**config.mk**
```make
export PLATFORM = ihp-sg13g2
export DESIGN_NAME = tblink_rpc_cmd_out_arb_flat
export DESIGN_NICKNAME = d
export VERILOG_FILES = /design/src/rtl/tblink_rpc_pkg.sv /design/src/rtl/tblink_rpc_cmd_out_arb_if.sv /design/src/rtl/tblink_rpc_rr_pick.sv /design/src/rtl/tblink_rpc_cmd_out_arb.sv /design/src/flat_wrapper.sv
export SDC_FILE = /design/constraint.sdc
export NUM_CORES = 1
export LEC_CHECK = 0
export BUFFER_PORTS_ARGS = -buffer_cell sg13g2_buf_2
export CORE_MARGIN = 25
export CORE_UTILIZATION = 55
export CTS_BUF_LIST = sg13g2_buf_4 sg13g2_buf_8
export CTS_CLUSTER_SIZE = 6
export DETAILED_ROUTE_END_ITERATION = 10
export HOLD_SLACK_MARGIN = 0.05
export PLACE_DENSITY = 0.87
export SKIP_CTS_REPAIR_TIMING = 1
export SYNTH_ARGS = -nofsm -noshare
export SYNTH_HDL_FRONTEND = slang
export SYNTH_SLANG_ARGS = --single-unit
export TNS_END_PERCENT = 5
```
**constraint.sdc**
```tcl
create_clock -name uclock -period 2.8 [get_ports uclock]
set_input_delay 0.56 -clock uclock [delete_from_list [all_inputs] [get_ports uclock]]
set_output_delay 0.56 -clock uclock [all_outputs]
set_load 0.03 [all_outputs]
```
**src/rtl/tblink_rpc_pkg.sv**
```systemverilog
// Shared constants for the tblink RPC command path.
// Holds the arbiter state encoding and the byte width.
package tblink_rpc_pkg;

    localparam int BYTE_W = 8;

    typedef enum logic {
        ARB_IDLE = 1'b0,
        ARB_WAIT = 1'b1
    } arb_state_e;

endpackage

```
**src/rtl/tblink_rpc_cmd_out_arb_if.sv**
```systemverilog
// Requester ports plus the shared cmd-out channel of the arbiter.
// master is the arbiter; slave is the requesters and cmdproc.
interface tblink_rpc_cmd_out_arb_if
    import tblink_rpc_pkg::*;
#(
    parameter int N_REQ             = 4,
    parameter int CMD_OUT_PARAMS_SZ = 1,
    parameter int CMD_OUT_RSP_SZ    = 1
);
    localparam int ID_W = $clog2(N_REQ);
    localparam int PW   = CMD_OUT_PARAMS_SZ * BYTE_W;
    localparam int RW   = CMD_OUT_RSP_SZ * BYTE_W;

    logic [N_REQ*BYTE_W-1:0] req_cmd;
    logic [N_REQ*BYTE_W-1:0] req_sz;
    logic [N_REQ*PW-1:0]     req_params;
    logic [N_REQ-1:0]        req_put_i;
    logic [N_REQ-1:0]        req_get_i;
    logic [N_REQ*RW-1:0]     req_rsp;
    logic [N_REQ*BYTE_W-1:0] req_rsp_sz;

    logic [BYTE_W-1:0]       cmd_out;
    logic [BYTE_W-1:0]       cmd_out_sz;
    logic [PW-1:0]           cmd_out_params;
    logic                    cmd_out_put_i;
    logic                    cmd_out_get_i;
    logic [RW-1:0]           cmd_out_rsp;
    logic [BYTE_W-1:0]       cmd_out_rsp_sz;

    logic                    busy;
    logic [ID_W-1:0]         grant;

    modport master (
        input  req_cmd, req_sz, req_params, req_put_i,
        output req_get_i, req_rsp, req_rsp_sz,
        output cmd_out, cmd_out_sz, cmd_out_params,
        output cmd_out_put_i,
        input  cmd_out_get_i, cmd_out_rsp, cmd_out_rsp_sz,
        output busy, grant
    );

    modport slave (
        output req_cmd, req_sz, req_params, req_put_i,
        input  req_get_i, req_rsp, req_rsp_sz,
        input  cmd_out, cmd_out_sz, cmd_out_params,
        input  cmd_out_put_i,
        output cmd_out_get_i, cmd_out_rsp, cmd_out_rsp_sz,
        input  busy, grant
    );

endinterface

```
**src/rtl/tblink_rpc_rr_pick.sv**
```systemverilog
// Combinational round-robin picker: first pending index above last.
// Wrap is an explicit compare so N need not be a power of two.
module tblink_rpc_rr_pick #(
    parameter int N    = 4,
    parameter int ID_W = $clog2(N)
) (
    input  logic [N-1:0]    pend_i,
    input  logic [ID_W-1:0] last_i,
    output logic            any_o,
    output logic [ID_W-1:0] idx_o
);

    logic [ID_W-1:0] cand;

    always_comb begin
        any_o = 1'b0;
        idx_o = '0;
        cand  = last_i;
        for (int i = 0; i < N; i++) begin
            if (cand == ID_W'(N - 1)) begin
                cand = '0;
            end else begin
                cand = cand + 1'b1;
            end
            if (!any_o && pend_i[cand]) begin
                any_o = 1'b1;
                idx_o = cand;
            end
        end
    end

endmodule

```
**src/rtl/tblink_rpc_cmd_out_arb.sv**
```systemverilog
// Round-robin arbiter sharing the cmdproc cmd-out toggle channel
// among N_REQ requesters, one transaction outstanding at a time.
module tblink_rpc_cmd_out_arb
    import tblink_rpc_pkg::*;
#(
    parameter int N_REQ             = 4,
    parameter int CMD_OUT_PARAMS_SZ = 1,
    parameter int CMD_OUT_RSP_SZ    = 1
) (
    input  logic                     uclock,
    input  logic                     reset_n,
    tblink_rpc_cmd_out_arb_if.master bus
);

    localparam int ID_W = $clog2(N_REQ);
    localparam int PW   = CMD_OUT_PARAMS_SZ * BYTE_W;
    localparam int RW   = CMD_OUT_RSP_SZ * BYTE_W;

    arb_state_e              state_q;
    logic                    put_q;
    logic [N_REQ-1:0]        get_q;
    logic [BYTE_W-1:0]       cmd_q;
    logic [BYTE_W-1:0]       sz_q;
    logic [PW-1:0]           params_q;
    logic [N_REQ*RW-1:0]     rsp_q;
    logic [N_REQ*BYTE_W-1:0] rsp_sz_q;
    logic                    busy_q;
    logic [ID_W-1:0]         grant_q;
    logic [ID_W-1:0]         last_q;

    logic [N_REQ-1:0]        pend_d;
    logic                    any_d;
    logic [ID_W-1:0]         idx_d;

    assign pend_d = bus.req_put_i ^ get_q;

    tblink_rpc_rr_pick #(
        .N    (N_REQ),
        .ID_W (ID_W)
    ) u_pick (
        .pend_i (pend_d),
        .last_i (last_q),
        .any_o  (any_d),
        .idx_o  (idx_d)
    );

    always_ff @(posedge uclock or negedge reset_n) begin
        if (!reset_n) begin
            state_q  <= ARB_IDLE;
            put_q    <= 1'b0;
            get_q    <= '0;
            cmd_q    <= '0;
            sz_q     <= '0;
            params_q <= '0;
            rsp_q    <= '0;
            rsp_sz_q <= '0;
            busy_q   <= 1'b0;
            grant_q  <= '0;
            last_q   <= ID_W'(N_REQ - 1);
        end else begin
            unique case (state_q)
                ARB_IDLE: begin
                    if (any_d) begin
                        cmd_q    <= bus.req_cmd[int'(idx_d)*BYTE_W +: BYTE_W];
                        sz_q     <= bus.req_sz[int'(idx_d)*BYTE_W +: BYTE_W];
                        params_q <= bus.req_params[int'(idx_d)*PW +: PW];
                        grant_q  <= idx_d;
                        put_q    <= ~put_q;
                        busy_q   <= 1'b1;
                        state_q  <= ARB_WAIT;
                    end
                end
                ARB_WAIT: begin
                    // put toggled on entry, so equality means cmdproc is done
                    if (bus.cmd_out_get_i == put_q) begin
                        rsp_q[int'(grant_q)*RW +: RW] <= bus.cmd_out_rsp;
                        rsp_sz_q[int'(grant_q)*BYTE_W +: BYTE_W] <=
                            bus.cmd_out_rsp_sz;
                        get_q[grant_q] <= ~get_q[grant_q];
                        last_q   <= grant_q;
                        busy_q   <= 1'b0;
                        state_q  <= ARB_IDLE;
                    end
                end
            endcase
        end
    end

    assign bus.req_get_i      = get_q;
    assign bus.req_rsp        = rsp_q;
    assign bus.req_rsp_sz     = rsp_sz_q;
    assign bus.cmd_out        = cmd_q;
    assign bus.cmd_out_sz     = sz_q;
    assign bus.cmd_out_params = params_q;
    assign bus.cmd_out_put_i  = put_q;
    assign bus.busy           = busy_q;
    assign bus.grant          = grant_q;

endmodule
```
**src/flat_wrapper.sv**
```systemverilog
// flat-port wrapper written by rule: the top's interface ports become plain ports
module tblink_rpc_cmd_out_arb_flat import tblink_rpc_pkg::*;
#(
    parameter int N_REQ             = 4,
    parameter int CMD_OUT_PARAMS_SZ = 1,
    parameter int CMD_OUT_RSP_SZ    = 1
)
  (uclock, reset_n, bus_req_cmd, bus_req_sz, bus_req_params, bus_req_put_i, bus_req_get_i, bus_req_rsp, bus_req_rsp_sz, bus_cmd_out, bus_cmd_out_sz, bus_cmd_out_params, bus_cmd_out_put_i, bus_cmd_out_get_i, bus_cmd_out_rsp, bus_cmd_out_rsp_sz, bus_busy, bus_grant);
  tblink_rpc_cmd_out_arb_if #(.N_REQ(N_REQ), .CMD_OUT_PARAMS_SZ(CMD_OUT_PARAMS_SZ), .CMD_OUT_RSP_SZ(CMD_OUT_RSP_SZ)) bus_i ();
  input  logic uclock;
  input  logic reset_n;
  input wire logic [$bits(bus_i.req_cmd)-1:0] bus_req_cmd;
  input wire logic [$bits(bus_i.req_sz)-1:0] bus_req_sz;
  input wire logic [$bits(bus_i.req_params)-1:0] bus_req_params;
  input wire logic [$bits(bus_i.req_put_i)-1:0] bus_req_put_i;
  output wire logic [$bits(bus_i.req_get_i)-1:0] bus_req_get_i;
  output wire logic [$bits(bus_i.req_rsp)-1:0] bus_req_rsp;
  output wire logic [$bits(bus_i.req_rsp_sz)-1:0] bus_req_rsp_sz;
  output wire logic [$bits(bus_i.cmd_out)-1:0] bus_cmd_out;
  output wire logic [$bits(bus_i.cmd_out_sz)-1:0] bus_cmd_out_sz;
  output wire logic [$bits(bus_i.cmd_out_params)-1:0] bus_cmd_out_params;
  output wire logic [$bits(bus_i.cmd_out_put_i)-1:0] bus_cmd_out_put_i;
  input wire logic [$bits(bus_i.cmd_out_get_i)-1:0] bus_cmd_out_get_i;
  input wire logic [$bits(bus_i.cmd_out_rsp)-1:0] bus_cmd_out_rsp;
  input wire logic [$bits(bus_i.cmd_out_rsp_sz)-1:0] bus_cmd_out_rsp_sz;
  output wire logic [$bits(bus_i.busy)-1:0] bus_busy;
  output wire logic [$bits(bus_i.grant)-1:0] bus_grant;
  assign bus_i.req_cmd = bus_req_cmd;
  assign bus_i.req_sz = bus_req_sz;
  assign bus_i.req_params = bus_req_params;
  assign bus_i.req_put_i = bus_req_put_i;
  assign bus_req_get_i = bus_i.req_get_i;
  assign bus_req_rsp = bus_i.req_rsp;
  assign bus_req_rsp_sz = bus_i.req_rsp_sz;
  assign bus_cmd_out = bus_i.cmd_out;
  assign bus_cmd_out_sz = bus_i.cmd_out_sz;
  assign bus_cmd_out_params = bus_i.cmd_out_params;
  assign bus_cmd_out_put_i = bus_i.cmd_out_put_i;
  assign bus_i.cmd_out_get_i = bus_cmd_out_get_i;
  assign bus_i.cmd_out_rsp = bus_cmd_out_rsp;
  assign bus_i.cmd_out_rsp_sz = bus_cmd_out_rsp_sz;
  assign bus_busy = bus_i.busy;
  assign bus_grant = bus_i.grant;
  tblink_rpc_cmd_out_arb #(.N_REQ(N_REQ), .CMD_OUT_PARAMS_SZ(CMD_OUT_PARAMS_SZ), .CMD_OUT_RSP_SZ(CMD_OUT_RSP_SZ)) u_core (.uclock(uclock), .reset_n(reset_n), .bus(bus_i));
endmodule
```
==> metrics.cfg <==
[run_status]
status = finished with violations
violations = fanout limit

[timing]
hold_violations = 0
period_needed_ps = 1982
drv_slew = 0
rsz0062_at_grt = no
fin_skew_ps = 2.912
max_slew_margin_pct = 75.10
max_freq_ghz = 0.5044
setup_violations = 0
period_share_pct = 70.80
tns_ps = 0
worst_pin_slew_ps = 624.3
drv_fanout = 1

[logic_synthesis]
synth_cell_types = 28
synth.area.top_cells = dfrbpq_1 54%, mux2_1 13%, a221oi_1 4.5%, o21ai_1 4.2%, nor3_1 3.5%
synth_mux_area_share_pct = 13.10
synth_compound_area_share_pct = 11.69
yosys.area_share.simple_pct = 9.960
synth_area_um2 = 8999
synthCells = 462
synth_comb_area_leader = multiplexers
avgSynthCellArea_um2 = 19.48
synth_seq_cells = 99
synth_nets = 581
synth_warnings = 1
yosysSeqAreaShare_pct = 53.89
synthXorXnorAreaFrac_pct = 1.936
yosys.area.top_type_share_pct = 53.89
synth_top_area_cell = dfrbpq_1

[grt]
grtUsageTotal_pct = 9.698
grt.overflow.total = 0
use_metal4_pct = 0.3742
grt_first_pass_wirelength_um = 34070
grt-busiest-layer = Metal2
metal3_usage_pct = 17.00
grt_util_metal2_pct = 21.95
grt_max_degree = 17
grt_pass1_vias = 4699
antenna_found_initial = 0

[setup_path]
worstPathRequired_ps = 3000
cpLargestDelayFamily = buffers and inverters
r2r_cells = 10
worstSetupPathDepth = 11
slowest_delay_ps = 230
crit_chain = buf_2, xor2_1, a221oi_1, a21oi_1, buf_1, buf_1, buf_1, buf_1, nor4_1, a221oi_1, o21ai_1
cp_max_fo = 8
start_kind = input port
path_class = input port to flop
arrival_ps = 2190
path_buf_inv = 5
worst_path_max_delay_cell = a21oi_1
endpoint_kind = flop
rrSetupSlack_ps = 840
crit_top_cell = buf_1

[cts]
clock_latency_ps = 330
cts_max_level = 4
path_clk_slew_ps = 40
cts.path.max_buffers = 2
tritoncts = built
numCtsBuffers = 17
clkSinkCount = 99
clockRootBuffer = buf_4

[floorplanning]
die_area_um2 = 31650
ios = 215
taps = 0
die_w_um = 177.9
row_count = 33
initial_core_util_pct = 56.72
die_y_um = 177.9
coreArea_um2 = 15870

[placed_design]
port_buffers = 214
dpl.hpwl_um = 19440
gp_congestion = 0.6171

[cells_and_area]
diodes = 0
mostFrequentLayoutCells = 216 x buf_2, 99 x dfrbpq_1, 65 x mux2_1
final_common_cell = buf_2
nFillCells = 667
fin_util_pct = 71.09
multiInputGateArea_um2 = 3302
drive_gt1_share_pct = 32.46
nets = 835
seq_area_um2 = 4850
area_growth_pct = 25.34

[min_path]
whs_path_depth = 1
hp-class = flop to flop

[power]
peakVddDrop_mv = 5.930
p_leak_nw = 378.7
powerDensity_nw_per_um2 = 628.3

[route]
viasPerCell = 6.074
drt-pass1-iter-count = 4
drtIter0Drc = 399
ant_nets = 0
finalWirelength_um = 23280
vias = 4416
post-route-drc-count = 0
wl_per_cell_um = 32.02

[flow_run]
drv_cap = 0

==> flip-flops by register name, summed over array words and instances, names as in the netlist, 2 cells and up <==
signal / count
u_core.bus.req_rsp: 32
u_core.bus.cmd_out_params: 8
u_core.bus.cmd_out: 8
u_core.last_q: 2
u_core.bus.grant: 2
u_core.bus.req_rsp_sz: 32
u_core.bus.cmd_out_sz: 8
u_core.bus.req_get_i: 4
==> kinds of logic after synthesis <==
logic type                count (synthesis)
xor gates and xnor gates                 12
muxes                                    65
buffers and inverters                    91
and+or+nand+nor                          98
DFF                                      99
AOI/OAI and AO/OA                        97
==> through the flow <==
step,hold slack (ps),setup WS (ps),total power [W],area (µm²),instances
detailed placement,297.1,514.3,0.006285,10820,697
CTS,312.6,857.9,0.007101,11280,727
global route,324.0,646.0,0.007448,11280,727
global placement,292.0,645.8,0.006184,10820,697
finish,304.8,817.5,0.007087,11280,727
floorplan,305.4,1187,0.005474,8999,462
==> area by class of cell <==
class / instances / share of cell area (%)
repair buffers: 275 / 21.17
multi-input cells: 272 / 29.27
inverters: 51 / 2.461
clock buffers: 17 / 3.474
flip-flops and latches: 99 / 43.00
clock inverters: 13 / 0.6273
==> layer usage <==
layer | share of wire, % | routed length, µm | vias up
Metal1 | - | - | 2224
Metal2 | 46 | 10730 | 2077
Metal3 | 51 | 11860 | 113
Metal4 | 2.9 | 676 | 2
Metal5 | 0.034 | 8 | -
==> Yosys cell counts (all sizes together) <==
| cell | count |
|---|---|
| nand3b | 1 |
| inv | 51 |
| nand3 | 1 |
| nand2 | 21 |
| a22oi | 2 |
| or2 | 3 |
| nor4 | 20 |
| or4 | 1 |
| xor2 | 3 |
| and2 | 7 |
| mux2 | 65 |
| o21ai | 42 |
| a21oi | 22 |
| nor3 | 35 |
| buf | 40 |
| nor2 | 7 |
| nand2b | 2 |
| xnor2 | 9 |
| a21o | 3 |
| a221oi | 28 |
| dfrbpq | 99 |
==> path summary, 6_finish.rpt <==
check                                                     to                    start
worst max register to register  u_core.bus.cmd_out_params[4]  u_core.bus.req_get_i[3]
worst min register to register       u_core.bus.req_get_i[0]  u_core.bus.req_get_i[0]
max in group asynchronous             u_core.bus.req_rsp[20]                  reset_n
worst min-delay path                 u_core.bus.req_get_i[0]  u_core.bus.req_get_i[0]
min in group asynchronous                u_core.bus.grant[1]                  reset_n
worst max-delay path            u_core.bus.cmd_out_params[4]         bus_req_put_i[3]
==> report_power, final <==
group | total (W) | switching [W] | internal (W)
sequential | 0.00319 | 0.000277 | 0.00291
clock | 0.000805 | 0.000360 | 0.000445
combinational | 0.00309 | 0.00191 | 0.00118
(Power assumes the default switching activity.)
